This run uses the IHP SG13G2 PDK with a modified .lib file. The gates' delay, capacitance and power values were changed, so the results differ from those of the original IHP SG13G2. The other PDK files (.lef, .gds, wire RC) are unchanged.

<file path="src/rtl/imem_loader.sv">
// rtl/imem_loader.sv - boot-time byte-stream loader for IMEM; holds the core in reset until the image is written.
// Optional IMEM_LOADER_CHECKSUM_EN adds a trailing XOR checksum byte (CHK state).
module imem_loader #(
    parameter int IWIDTH = 32,
    parameter int AWIDTH = 32,
    parameter int DEPTH  = 256
) (
    input  logic              clk,
    input  logic              rst,
    input  logic              start,
    input  logic              byte_valid,
    input  logic [7:0]        byte_data,
    output logic              byte_ready,
    output logic              ILoad,
    output logic [AWIDTH-1:0] IAddr,
    output logic [IWIDTH-1:0] instW,
    output logic              cpu_rst,
    output logic              busy,
    output logic              done,
    output logic              err
);

`ifdef IMEM_LOADER_CHECKSUM_EN
    typedef enum logic [2:0] {
        S_IDLE, S_HDR0, S_HDR1, S_DATA, S_WRITE, S_CHK, S_DONE, S_ERR
    } state_t;
    localparam state_t S_FINAL = S_CHK;
`else
    typedef enum logic [2:0] {
        S_IDLE, S_HDR0, S_HDR1, S_DATA, S_WRITE, S_DONE, S_ERR
    } state_t;
    localparam state_t S_FINAL = S_DONE;
`endif

    localparam logic [15:0] DEPTH16 = 16'(DEPTH);

    state_t             state_q, state_d;
    logic [15:0]        cnt_q, cnt_d;
    logic [15:0]        idx_q, idx_d;
    logic [1:0]         bcnt_q, bcnt_d;
    logic [IWIDTH-1:0]  asm_q, asm_d;
    logic [AWIDTH-1:0]  iaddr_q, iaddr_d;
    logic [IWIDTH-1:0]  instw_q, instw_d;
    logic               ready_q, ready_d;
    logic               busy_q, busy_d;
    logic               iload_q, done_q, err_q, cpu_rst_q;
    logic               accept;
`ifdef IMEM_LOADER_CHECKSUM_EN
    logic [7:0]         xor_q, xor_d;
`endif

    assign accept = byte_valid && ready_q;

    always_comb begin
        state_d = state_q;
        cnt_d   = cnt_q;
        idx_d   = idx_q;
        bcnt_d  = bcnt_q;
        asm_d   = asm_q;
        iaddr_d = iaddr_q;
        instw_d = instw_q;
`ifdef IMEM_LOADER_CHECKSUM_EN
        xor_d   = xor_q;
`endif
        case (state_q)
            S_IDLE, S_DONE, S_ERR: begin
                if (start) begin
                    state_d = S_HDR0;
                    cnt_d   = '0;
                    idx_d   = '0;
                    bcnt_d  = '0;
                    asm_d   = '0;
`ifdef IMEM_LOADER_CHECKSUM_EN
                    xor_d   = '0;
`endif
                end
            end
            S_HDR0: begin
                if (accept) begin
                    cnt_d[7:0] = byte_data;
                    state_d    = S_HDR1;
                end
            end
            S_HDR1: begin
                if (accept) begin
                    cnt_d[15:8] = byte_data;
                    if (cnt_d == 16'd0) begin
                        state_d = S_FINAL;
                    end else if (cnt_d > DEPTH16) begin
                        state_d = S_ERR;
                    end else begin
                        state_d = S_DATA;
                    end
                end
            end
            S_DATA: begin
                if (accept) begin
                    // Little-endian assembly: byte n lands in bits [8n+7:8n].
                    asm_d[{bcnt_q, 3'b000} +: 8] = byte_data;
`ifdef IMEM_LOADER_CHECKSUM_EN
                    xor_d = xor_q ^ byte_data;
`endif
                    bcnt_d = bcnt_q + 2'd1;
                    if (bcnt_q == 2'd3) begin
                        state_d = S_WRITE;
                        iaddr_d = AWIDTH'(idx_q) << 2;
                        instw_d = asm_d;
                    end
                end
            end
            S_WRITE: begin
                idx_d = idx_q + 16'd1;
                if (idx_d == cnt_q) begin
                    state_d = S_FINAL;
                end else begin
                    state_d = S_DATA;
                end
            end
`ifdef IMEM_LOADER_CHECKSUM_EN
            S_CHK: begin
                if (accept) begin
                    state_d = (byte_data == xor_q) ? S_DONE : S_ERR;
                end
            end
`endif
            default: state_d = S_IDLE;
        endcase
    end

    // Output decodes are taken from the next state so the registered flags line up with the state.
    always_comb begin
        ready_d = 1'b0;
        busy_d  = 1'b0;
        case (state_d)
            S_HDR0, S_HDR1, S_DATA: begin
                ready_d = 1'b1;
                busy_d  = 1'b1;
            end
            S_WRITE: busy_d = 1'b1;
`ifdef IMEM_LOADER_CHECKSUM_EN
            S_CHK: begin
                ready_d = 1'b1;
                busy_d  = 1'b1;
            end
`endif
            default: begin
                ready_d = 1'b0;
                busy_d  = 1'b0;
            end
        endcase
    end

    always_ff @(posedge clk) begin
        if (rst) begin
            state_q   <= S_IDLE;
            cnt_q     <= '0;
            idx_q     <= '0;
            bcnt_q    <= '0;
            asm_q     <= '0;
            iaddr_q   <= '0;
            instw_q   <= '0;
            ready_q   <= 1'b0;
            busy_q    <= 1'b0;
            iload_q   <= 1'b0;
            done_q    <= 1'b0;
            err_q     <= 1'b0;
            cpu_rst_q <= 1'b1;
`ifdef IMEM_LOADER_CHECKSUM_EN
            xor_q     <= '0;
`endif
        end else begin
            state_q   <= state_d;
            cnt_q     <= cnt_d;
            idx_q     <= idx_d;
            bcnt_q    <= bcnt_d;
            asm_q     <= asm_d;
            iaddr_q   <= iaddr_d;
            instw_q   <= instw_d;
            ready_q   <= ready_d;
            busy_q    <= busy_d;
            iload_q   <= (state_d == S_WRITE);
            done_q    <= (state_d == S_DONE);
            err_q     <= (state_d == S_ERR);
            cpu_rst_q <= (state_d != S_DONE);
`ifdef IMEM_LOADER_CHECKSUM_EN
            xor_q     <= xor_d;
`endif
        end
    end

    assign byte_ready = ready_q;
    assign ILoad      = iload_q;
    assign IAddr      = iaddr_q;
    assign instW      = instw_q;
    assign cpu_rst    = cpu_rst_q;
    assign busy       = busy_q;
    assign done       = done_q;
    assign err        = err_q;

endmodule

</file>
<file path="config.mk">
export PLATFORM = ihp-sg13g2
export DESIGN_NAME = imem_loader
export DESIGN_NICKNAME = d
export VERILOG_FILES = /design/src/rtl/imem_loader.sv
export SDC_FILE = /design/constraint.sdc
export NUM_CORES = 1
export LEC_CHECK = 0
export BUFFER_PORTS_ARGS = -buffer_cell sg13g2_buf_1
export CAP_MARGIN = 5
export CORE_MARGIN = 25
export CORE_UTILIZATION = 40
export DETAILED_ROUTE_END_ITERATION = 8
export LIB_FILES = /design/modified/sg13g2_stdcell_typ_1p20V_25C.lib
export PLACE_DENSITY_LB_ADDON = 0.1
export SKIP_LAST_GASP = 1
export SYNTH_ARGS = -nofsm -noshare
export SYNTH_HDL_FRONTEND = slang
export SYNTH_SLANG_ARGS = --single-unit
</file>
<file path="constraint.sdc">
create_clock -name clk -period 1.7 [get_ports clk]
set_input_delay 0 -clock clk [delete_from_list [all_inputs] [get_ports clk]]
set_output_delay 0 -clock clk [all_outputs]
set_load 0.05 [all_outputs]
</file>
<file path="ihp-sg13g2_excerpts/config.mk">
# Some lines of ihp-sg13g2/config.mk
# A value set with ?= is a default, which the design's own settings replace.
export DONT_USE_CELLS += \
sg13g2_lgcp_1 \
sg13g2_sighold \
sg13g2_slgcp_1 \
sg13g2_dfrbp_2
export MIN_ROUTING_LAYER    ?= Metal2
export MAX_ROUTING_LAYER    ?= Metal5
</file>
<file path="ihp-sg13g2_excerpts/tech.lef">
# Some lines of ihp-sg13g2/lef/sg13g2_tech.lef
LAYER Metal2
  TYPE ROUTING ;
  DIRECTION VERTICAL ;
  PITCH 0.48 ;
  WIDTH 0.20 ;
END Metal2
LAYER Metal3
  TYPE ROUTING ;
  DIRECTION HORIZONTAL ;
  PITCH 0.42 ;
  WIDTH 0.20 ;
END Metal3
LAYER Metal4
  TYPE ROUTING ;
  DIRECTION VERTICAL ;
  PITCH 0.48 ;
  WIDTH 0.20 ;
END Metal4
LAYER Metal5
  TYPE ROUTING ;
  DIRECTION HORIZONTAL ;
  PITCH 0.42 ;
  WIDTH 0.20 ;
END Metal5
# Some lines of ihp-sg13g2/lef/sg13g2_stdcell.lef
SITE CoreSite
  CLASS CORE ;
  SIZE 0.48 BY 3.78 ;
END CoreSite
</file>
<file path="ihp-sg13g2_excerpts/setRC.tcl">
# Some lines of ihp-sg13g2/setRC.tcl
# kohm/um and pF/um, for estimates until the routed wires are extracted.
set_layer_rc -layer Metal2 -resistance 2.53519E-03 -capacitance 1.69121E-04
set_layer_rc -layer Metal3 -resistance 1.54329E-03 -capacitance 1.82832E-04
set_layer_rc -layer Metal4 -resistance 6.31424E-04 -capacitance 1.66454E-04
set_layer_rc -layer Metal5 -resistance 6.84051E-04 -capacitance 8.57431E-05
set_wire_rc -signal -resistance 2.07259E-03 -capacitance 1.73072E-04
set_wire_rc -clock -resistance 2.48603E-03 -capacitance 1.44812E-04
</file>
<file path="ihp-sg13g2_excerpts/modified/cells.lib">
/* modified .lib: these are not the original PDK's values */
/* Excerpt of the modified library that the flow read. It holds, for a selection of cell families,
   the type with the most total area after synthesis. Some cells of the worst setup path after
   synthesis are included. Some of that path's arcs have their delay table, with only the index
   points near the path's slews and loads. Of an arc's conditions, only those that set its delay on
   the path are kept. The other tables are samples, cut to their first index points. Other cells,
   attributes and tables are omitted. */
/* /design/modified/sg13g2_stdcell_typ_1p20V_25C.lib (modified) */
library (sg13g2_stdcell_typ_1p20V_25C) {
  delay_model : table_lookup;
  capacitive_load_unit (1,pf);
  leakage_power_unit : "1pW";
  time_unit : "1ns";
  voltage_unit : "1V";
  nom_voltage : 1.2;
  power_lut_template (POWER_7x7ds1) {
    variable_1 : input_transition_time;
    variable_2 : total_output_net_capacitance;
  }
  lu_table_template (TIMING_DELAY_7x7ds1) {
    variable_1 : input_net_transition;
    variable_2 : total_output_net_capacitance;
  }
  power_lut_template (passive_POWER_7x1ds1) {
    variable_1 : input_transition_time;
  }
  cell (sg13g2_a21oi_1) {
    area : 9.072;
    cell_leakage_power : 183.163;
    pin (Y) {
      direction : "output";
      function : "!((A1*A2)+B1)";
      max_capacitance : 0.3;
      internal_power () {
        related_pin : "B1";
        rise_power (POWER_7x7ds1) {
          index_1 ("0.0186, 0.0966");
          index_2 ("0.001, 0.0234");
          values ( \
            "0.00291031, 0.00349098", \
            "0.00283317, 0.00316801" \
          );
        }
      }
    }
    pin (A1) {
      direction : "input";
      capacitance : 0.00268239;
    }
    pin (A2) {
      direction : "input";
      capacitance : 0.00271405;
    }
    pin (B1) {
      direction : "input";
      capacitance : 0.00256168;
    }
  }
  cell (sg13g2_a22oi_1) {
    area : 10.8486;
    pin (Y) {
      direction : "output";
      function : "!((A1*A2)+(B1*B2))";
      max_capacitance : 0.3;
      timing () {
        related_pin : "B1";
        timing_sense : negative_unate;
        timing_type : combinational;
        when : "(A1 * !A2)";
        cell_rise (TIMING_DELAY_7x7ds1) {
          index_1 ("0.0186, 0.0966");
          index_2 ("0.001, 0.0234");
          values ( \
            "0.0456098, 0.151428", \
            "0.0700749, 0.180182" \
          );
        }
      }
    }
    pin (A1) {
      direction : "input";
      capacitance : 0.00276221;
    }
    pin (A2) {
      direction : "input";
      capacitance : 0.00275516;
    }
    pin (B1) {
      direction : "input";
      capacitance : 0.0027037;
    }
    pin (B2) {
      direction : "input";
      capacitance : 0.0026837;
    }
  }
  cell (sg13g2_and2_1) {
    area : 9.072;
    cell_leakage_power : 172.013;
    pin (X) {
      direction : "output";
      function : "(A*B)";
      max_capacitance : 0.3;
      timing () {
        related_pin : "A";
        timing_sense : positive_unate;
        timing_type : combinational;
        cell_rise (TIMING_DELAY_7x7ds1) {
          index_1 ("0.0186, 0.0966, 0.174");
          index_2 ("0.001, 0.0234, 0.039");
          values ( \
            "0.052375, 0.106715, 0.14124", \
            "0.0778049, 0.132914, 0.167379", \
            "0.0944927, 0.150254, 0.184898" \
          );
        }
      }
    }
    pin (A) {
      direction : "input";
      capacitance : 0.00300022;
    }
    pin (B) {
      direction : "input";
      capacitance : 0.00299262;
    }
  }
  cell (sg13g2_buf_1) {
    area : 7.2576;
    cell_leakage_power : 126.865;
    pin (X) {
      direction : "output";
      function : "A";
      max_capacitance : 0.3;
    }
    pin (A) {
      direction : "input";
      capacitance : 0.00185598;
    }
  }
  cell (sg13g2_buf_16) {
    area : 45.36;
    pin (X) {
      direction : "output";
      function : "A";
      max_capacitance : 4.8;
      timing () {
        related_pin : "A";
        timing_sense : positive_unate;
        timing_type : combinational;
        cell_rise (TIMING_DELAY_7x7ds1) {
          index_1 ("0.0186, 0.0966");
          index_2 ("0.001, 0.3744");
          values ( \
            "0.0621263, 0.144236", \
            "0.103907, 0.187341" \
          );
        }
      }
    }
    pin (A) {
      direction : "input";
      capacitance : 0.0139809;
    }
  }
  cell (sg13g2_dfrbpq_1) {
    area : 48.9888;
    cell_leakage_power : 1077.19;
    pin (Q) {
      direction : "output";
      function : "IQ";
      max_capacitance : 0.3;
      timing () {
        related_pin : "CLK";
        timing_sense : non_unate;
        timing_type : rising_edge;
        cell_rise (TIMING_DELAY_7x7ds1) {
          index_1 ("0.0186, 0.0966");
          index_2 ("0.001, 0.0234, 0.039");
          values ( \
            "0.186011, 0.263652, 0.315198", \
            "0.230721, 0.309045, 0.360729" \
          );
        }
      }
    }
    pin (CLK) {
      direction : "input";
      capacitance : 0.00329592;
      internal_power () {
        rise_power (passive_POWER_7x1ds1) {
          index_1 ("0.0186, 0.0966, 0.174");
          values ( \
            "0.0149132, 0.0143917, 0.0144273" \
          );
        }
      }
    }
    pin (D) {
      direction : "input";
      capacitance : 0.00168935;
    }
    pin (RESET_B) {
      direction : "input";
      capacitance : 0.00605313;
    }
    ff (IQ,IQN) {
      clear : "RESET_B'";
      clocked_on : "CLK";
      next_state : "D";
    }
  }
  cell (sg13g2_inv_1) {
    area : 5.4432;
    cell_leakage_power : 127.896;
    pin (Y) {
      direction : "output";
      function : "!(A)";
      max_capacitance : 0.3;
      timing () {
        related_pin : "A";
        timing_sense : negative_unate;
        timing_type : combinational;
        cell_rise (TIMING_DELAY_7x7ds1) {
          index_1 ("0.0186, 0.0966");
          index_2 ("0.001, 0.0234");
          values ( \
            "0.0224155, 0.0925376", \
            "0.0434184, 0.138843" \
          );
        }
      }
    }
    pin (A) {
      direction : "input";
      capacitance : 0.00295347;
    }
  }
  cell (sg13g2_mux2_1) {
    area : 18.144;
    cell_leakage_power : 295.607;
    pin (X) {
      direction : "output";
      function : "(!S*A0)+(S*A1)";
      max_capacitance : 0.3;
      timing () {
        related_pin : "S";
        timing_sense : negative_unate;
        timing_type : combinational;
        when : "(A0 * !A1)";
        cell_fall (TIMING_DELAY_7x7ds1) {
          index_1 ("0.3294, 0.6408");
          index_2 ("0.001, 0.0234, 0.039");
          values ( \
            "0.311057, 0.402771, 0.453225", \
            "0.3731, 0.464847, 0.515433" \
          );
        }
      }
    }
    pin (A0) {
      direction : "input";
      capacitance : 0.00233566;
    }
    pin (A1) {
      direction : "input";
      capacitance : 0.00242307;
    }
    pin (S) {
      direction : "input";
      capacitance : 0.00424226;
    }
  }
  cell (sg13g2_nand2_1) {
    area : 7.2576;
    cell_leakage_power : 178.74;
    pin (Y) {
      direction : "output";
      function : "!(A*B)";
      max_capacitance : 0.3;
      internal_power () {
        related_pin : "B";
        rise_power (POWER_7x7ds1) {
          index_1 ("0.0186, 0.0966");
          index_2 ("0.001, 0.0234, 0.039");
          values ( \
            "0.00199488, 0.00214576, 0.00212052", \
            "0.00183887, 0.00200654, 0.00201186" \
          );
        }
      }
    }
    pin (A) {
      direction : "input";
      capacitance : 0.0024819;
    }
    pin (B) {
      direction : "input";
      capacitance : 0.00256118;
    }
  }
  cell (sg13g2_nand4_1) {
    area : 10.8864;
    pin (Y) {
      direction : "output";
      function : "!(A*B*C*D)";
      max_capacitance : 0.3;
      timing () {
        related_pin : "D";
        timing_sense : negative_unate;
        timing_type : combinational;
        cell_fall (TIMING_DELAY_7x7ds1) {
          index_1 ("0.0186, 0.0966");
          index_2 ("0.001, 0.0234");
          values ( \
            "0.115309, 0.362637", \
            "0.151224, 0.403079" \
          );
        }
      }
    }
    pin (A) {
      direction : "input";
      capacitance : 0.00246909;
    }
    pin (B) {
      direction : "input";
      capacitance : 0.00258889;
    }
    pin (C) {
      direction : "input";
      capacitance : 0.002605;
    }
    pin (D) {
      direction : "input";
      capacitance : 0.00257943;
    }
  }
  cell (sg13g2_nor2_1) {
    area : 7.2576;
    cell_leakage_power : 186.578;
    pin (Y) {
      direction : "output";
      function : "!(A+B)";
      max_capacitance : 0.3;
    }
    pin (A) {
      direction : "input";
      capacitance : 0.00328393;
    }
    pin (B) {
      direction : "input";
      capacitance : 0.00315258;
    }
  }
  cell (sg13g2_nor4_1) {
    area : 10.8864;
    pin (Y) {
      direction : "output";
      function : "!(A+B+C+D)";
      max_capacitance : 0.3;
      timing () {
        related_pin : "A";
        timing_sense : negative_unate;
        timing_type : combinational;
        cell_rise (TIMING_DELAY_7x7ds1) {
          index_1 ("0.0186, 0.0966, 0.174");
          index_2 ("0.001, 0.0234");
          values ( \
            "0.152948, 0.505035", \
            "0.186333, 0.539448", \
            "0.208576, 0.564936" \
          );
        }
      }
    }
    pin (A) {
      direction : "input";
      capacitance : 0.00322569;
    }
    pin (B) {
      direction : "input";
      capacitance : 0.00324324;
    }
    pin (C) {
      direction : "input";
      capacitance : 0.00321012;
    }
    pin (D) {
      direction : "input";
      capacitance : 0.0030592;
    }
  }
  cell (sg13g2_o21ai_1) {
    area : 9.072;
    cell_leakage_power : 277.342;
    pin (Y) {
      direction : "output";
      function : "!((A1+A2)*B1)";
      max_capacitance : 0.3;
      timing () {
        related_pin : "A2";
        timing_sense : negative_unate;
        timing_type : combinational;
        cell_rise (TIMING_DELAY_7x7ds1) {
          index_1 ("0.0966, 0.174");
          index_2 ("0.001, 0.0234");
          values ( \
            "0.0694389, 0.199074", \
            "0.0857482, 0.226568" \
          );
        }
      }
    }
    pin (A1) {
      direction : "input";
      capacitance : 0.00380985;
    }
    pin (A2) {
      direction : "input";
      capacitance : 0.00377488;
    }
    pin (B1) {
      direction : "input";
      capacitance : 0.00362688;
    }
  }
  cell (sg13g2_or4_1) {
    area : 14.5152;
    cell_leakage_power : 168.788;
    pin (X) {
      direction : "output";
      function : "(A+B+C+D)";
      max_capacitance : 0.3;
      timing () {
        related_pin : "A";
        timing_sense : positive_unate;
        timing_type : combinational;
        cell_rise (TIMING_DELAY_7x7ds1) {
          index_1 ("0.0186, 0.0966");
          index_2 ("0.001, 0.0234");
          values ( \
            "0.0722785, 0.146794", \
            "0.118374, 0.192726" \
          );
        }
      }
    }
    pin (A) {
      direction : "input";
      capacitance : 0.00289839;
    }
    pin (B) {
      direction : "input";
      capacitance : 0.00279681;
    }
    pin (C) {
      direction : "input";
      capacitance : 0.00276012;
    }
    pin (D) {
      direction : "input";
      capacitance : 0.00266816;
    }
  }
  cell (sg13g2_tiehi) {
    area : 7.2576;
    cell_leakage_power : 117.294;
    pin (L_HI) {
      direction : "output";
      function : "1";
    }
  }
  cell (sg13g2_xnor2_1) {
    area : 14.5152;
    cell_leakage_power : 383.691;
    pin (Y) {
      direction : "output";
      function : "!(A^B)";
      max_capacitance : 0.3;
      timing () {
        related_pin : "A";
        timing_sense : non_unate;
        timing_type : combinational;
        cell_rise (TIMING_DELAY_7x7ds1) {
          index_1 ("0.0186, 0.0966, 0.174");
          index_2 ("0.001, 0.0234");
          values ( \
            "0.0805062, 0.275894", \
            "0.121268, 0.323503", \
            "0.14659, 0.364623" \
          );
        }
      }
    }
    pin (A) {
      direction : "input";
      capacitance : 0.00522826;
    }
    pin (B) {
      direction : "input";
      capacitance : 0.00473213;
    }
  }
}
</file>
The following results are with the modified .lib, not the original.
; Use of the excerpt's cells after synthesis
[synth_cells_by_type]
columns = cell_type, count, area_um2
row1 = dfrbpq_1, 115, 5633.7
row2 = nand2_1, 122, 885.4
row3 = a21oi_1, 84, 762.0
row4 = buf_1, 71, 515.3
row5 = nor2_1, 63, 457.2
row6 = a22oi_1, 34, 368.9
row7 = o21ai_1, 29, 263.1
row8 = mux2_1, 14, 254.0
row9 = and2_1, 22, 199.6
row10 = buf_16, 4, 181.4
row11 = xnor2_1, 9, 130.6
row12 = or4_1, 5, 72.6
row13 = nor4_1, 6, 65.3
row14 = inv_1, 11, 59.9
row15 = nand4_1, 4, 43.5
row16 = tiehi, 1, 7.3
row17 = other types (22), 113, 1335.4
row18 = all cells, 707, 11235.3

; Worst setup path after synthesis, arc by arc
; Ideal clock, no wire load.
[synth_path_start]
path_kind = reg2reg
launch_clock_arrival_ns = 0.0000
[synth_arcs]
columns = cell_type, arc, edge_in_out, in_slew_ns, load_pF, arc_delay_ns, t_out_ns
row1 = dfrbpq_1, CLK -> Q, rise -> rise, 0.0000, 0.0142, 0.2211, 0.2211
row2 = buf_16, A -> X, rise -> rise, 0.0808, 0.0242, 0.1006, 0.3216
row3 = nand4_1, D -> Y, rise -> fall, 0.0255, 0.0029, 0.1396, 0.4612
row4 = buf_4, A -> X, fall -> fall, 0.0995, 0.0156, 0.1233, 0.5845
row5 = nor4_1, A -> Y, fall -> rise, 0.0329, 0.0145, 0.3708, 0.9552
row6 = mux2_1, S -> X, rise -> fall, 0.4001, 0.0026, 0.3316, 1.2869
row7 = a22oi_1, B1 -> Y, fall -> rise, 0.0492, 0.0118, 0.1071, 1.3940
row8 = nand3_1, C -> Y, rise -> fall, 0.1118, 0.0071, 0.1741, 1.5682
row9 = o21ai_1, A2 -> Y, fall -> rise, 0.1436, 0.0017, 0.0835, 1.6516
[synth_path_end]
arrival_time_ns = 1.6516
required_ns = 1.5476
slack_ns = -0.1041

The following results are with the modified .lib, not the original.
==> results.json <==
{
  "skew_ns": 0.01653,
  "instances_no_fill": 997,
  "finalCritPeriodShare": 1.019,
  "h-tree-depth": 5,
  "yosys.cell_count.top_type": "nand2_1",
  "tightest_slew_ns": 0.3712,
  "core_um2": 27150,
  "drt-initial-drc-count": 207,
  "die_h_um": 217.6,
  "synth_ff_type": "dfrbpq_1",
  "design_area_um2": 14410,
  "vdd_drop_max_mv": 8.047,
  "status": "finished with violations",
  "placed_area_um2": 12580,
  "synth_area_leader_cell": "dfrbpq_1",
  "crit_chain": "nand4_1 -> buf_2 -> buf_8 -> or4_1 -> mux2_2 -> o21ai_1 -> nor4_2 -> buf_2 -> a22oi_1",
  "cts_buffers": 49,
  "grt_use_total": 0.06979,
  "cts_buffer_depth": 3,
  "drive_above_1_share": 0.09829,
  "final_net_count": 997,
  "violations": "max-fanout violations, negative setup slack",
  "critPathMaxStageDelay_ns": 0.23,
  "wl_per_cell_um": 24.67,
  "start_kind": "flip-flop",
  "wl_metal2_um": 12350,
  "fmax_mhz": 577.5,
  "final_antenna_net_count": 0,
  "ioPinCount": 82,
  "die-area_um2": 47350,
  "yosysSeqAreaShare": 0.5014,
  "rsz0062_at_grt": "true",
  "final.setup.worst_slack_ns": -0.03174,
  "hold_violations": 0,
  "fin_util": 0.5307,
  "yosys-top-cells-area": "dfrbpq_1, nand2_1, a21oi_1, buf_1, nor2_1",
  "wl_metal3_um": 11950,
  "grt_max_degree": 17,
  "io_buffers": 65,
  "finalWirelength_um": 24600,
  "crit_top_cell": "buf_2",
  "slew_viol_final": 0,
  "layout-area-overhead-vs-synth_pct": 28.23,
  "criticalPathCategory": "flip-flop to flip-flop",
  "period_needed_ns": 1.732,
  "insertion_delay_ns": 0.40,
  "top_layer": "Metal5",
  "cp_data_required_time_ns": 1.93,
  "critPathMaxFanout": 4,
  "drc": 0,
  "num_rows": 43,
  "hp-class": "input port to flip-flop",
  "antenna_found_initial": 0,
  "p_per_area_nw_per_um2": 667.6,
  "gp_congestion": 0.5149,
  "start_util": 0.4139,
  "placed_cells": 927,
  "synth_area_um2": 11240,
  "overflow": 0,
  "syn_inst": 707,
  "wl_metal4_um": 293,
  "ys_warn_count": 1,
  "relSlewSlack": 0.8519,
  "cts_sinks": 115,
  "synth_commonest_cells": "nand2_1, dfrbpq_1, a21oi_1",
  "end_kind": "flip-flop",
  "p_leak_nw": 1688,
  "clk_pin_slew_ns": 0.03,
  "cts_tree": "built",
  "worstPathArrival_ns": 1.96,
  "hpwl_um": 18780,
  "antenna_cells": 0,
  "vias": 5355,
  "n_tap_cell": 0,
  "dieWidth_um": 217.6,
  "synth.avg_cell_area_um2": 15.89,
  "synth.top_cell.area_share": 0.5014,
  "crit_slowest_cell": "or4_1",
  "first_pass_iters": 4,
  "cap_violations": 0,
  "drv_fanout": 1,
  "synthDistinctLibCells": 38,
  "vias_per_cell": 5.371,
  "setup_viol_count_final": 6,
  "grt_pass1_vias": 5663,
  "grt_pass1_wl_um": 38040,
  "root_buffer": "buf_8",
  "synth-seq-cells": 115
}
power by group:
group	switching [mW]	total, mW	internal, mW
Combinational	0.342	0.510	0.167
Clock	1.10	4.08	2.97
Sequential	0.0223	5.03	5.01
cell usage in the layout (no fill, tap or decap), types with 22 or more instances in the layout:
| cell type | instances |
|---|---|
| tiehi | 115 |
| nor2_1 | 60 |
| buf_1 | 167 |
| a21oi_1 | 84 |
| o21ai_1 | 29 |
| buf_8 | 35 |
| nand3_1 | 24 |
| and2_1 | 22 |
| a22oi_1 | 34 |
| nand2_1 | 122 |
| dfrbpq_1 | 111 |
per-stage QoR:
| step | setup slack [ns] | setup TNS [ns] | power [mW] | hold slack [ns] |
|---|---|---|---|---|
| finish | -0.03174 | -0.1148 | 9.619 | 0.04915 |
| global route | -0.1252 | -0.6201 | 9.875 | 0.04455 |
| CTS | -0.02288 | -0.08422 | 9.652 | 0.03719 |
| detailed placement | -0.06543 | -0.2766 | 5.571 | 0.3311 |
| global placement | -0.05500 | -0.2536 | 5.563 | 0.3237 |
| floorplan | -0.04505 | -0.1606 | 5.461 | 0.1751 |
timing repair:
action                                  CTS  global route
endpoints found under the setup margin    6            39
setup buffers                             4             2
pin swaps                                11             4
resized for setup                         3            11
endpoints found under the hold margin     1             0
cloned                                    0             0
hold buffers                              1             0
critical path: cells and delay by family (launching register included):
family	cells	cell delay [ns]
compound gates	2	0.12
flops	1	0.22
simple gates	3	0.60
mux	1	0.21
buf+inv	3	0.41
cell type report:
class	count	area, µm²
clock buffers	63	1700
multi-input cells	492	4638
flip-flops and latches	115	5641
repair buffers	185	1419
tie cells	131	950.7
fillers	1573	12740
inverters	11	59.88
flip-flops by register name (all words and copies together), names as in the netlist, 2 cells and up:
| register | cells |
|---|---|
| asm_q | 24 |
| idx_q | 16 |
| IAddr | 16 |
| instW | 32 |
| cnt_q | 16 |
| bcnt_q | 2 |
| state_q | 3 |
worst paths after layout:
path / start / endpoint / slack [ns] / cells past startpoint
worst max-delay path: idx_q[1] / cpu_rst / -0.03 / 9
worst min-delay path: byte_data[1] / asm_q[1] / 0.05 / 4
worst max register to register: idx_q[1] / cpu_rst / -0.03 / 9
worst min register to register: IAddr[14] / IAddr[14] / 0.34 / 2
cell families (layout without fill, tap and decap cells):
| family | after synthesis | after routing | share of synthesized area |
|---|---|---|---|
| other | 2 | 131 | 0.001292 |
| multiplexers | 18 | 18 | 0.02971 |
| AO/OA/AOI/OAI | 156 | 156 | 0.1349 |
| buffers and inverters | 98 | 259 | 0.08753 |
| XOR/XNOR | 12 | 12 | 0.01550 |
| AND/OR/NAND/NOR | 306 | 306 | 0.2296 |
| flip-flops | 115 | 115 | 0.5014 |
per-layer routing:
metal / global-route usage / vias to the layer above
Metal4: 0.0008271 / 2
Metal3: 0.1232 / 62
Metal2: 0.1584 / 2393
Metal1: - / 2898
Metal5: 0 / -
No activity file was read; power rests on OpenSTA's default activity.
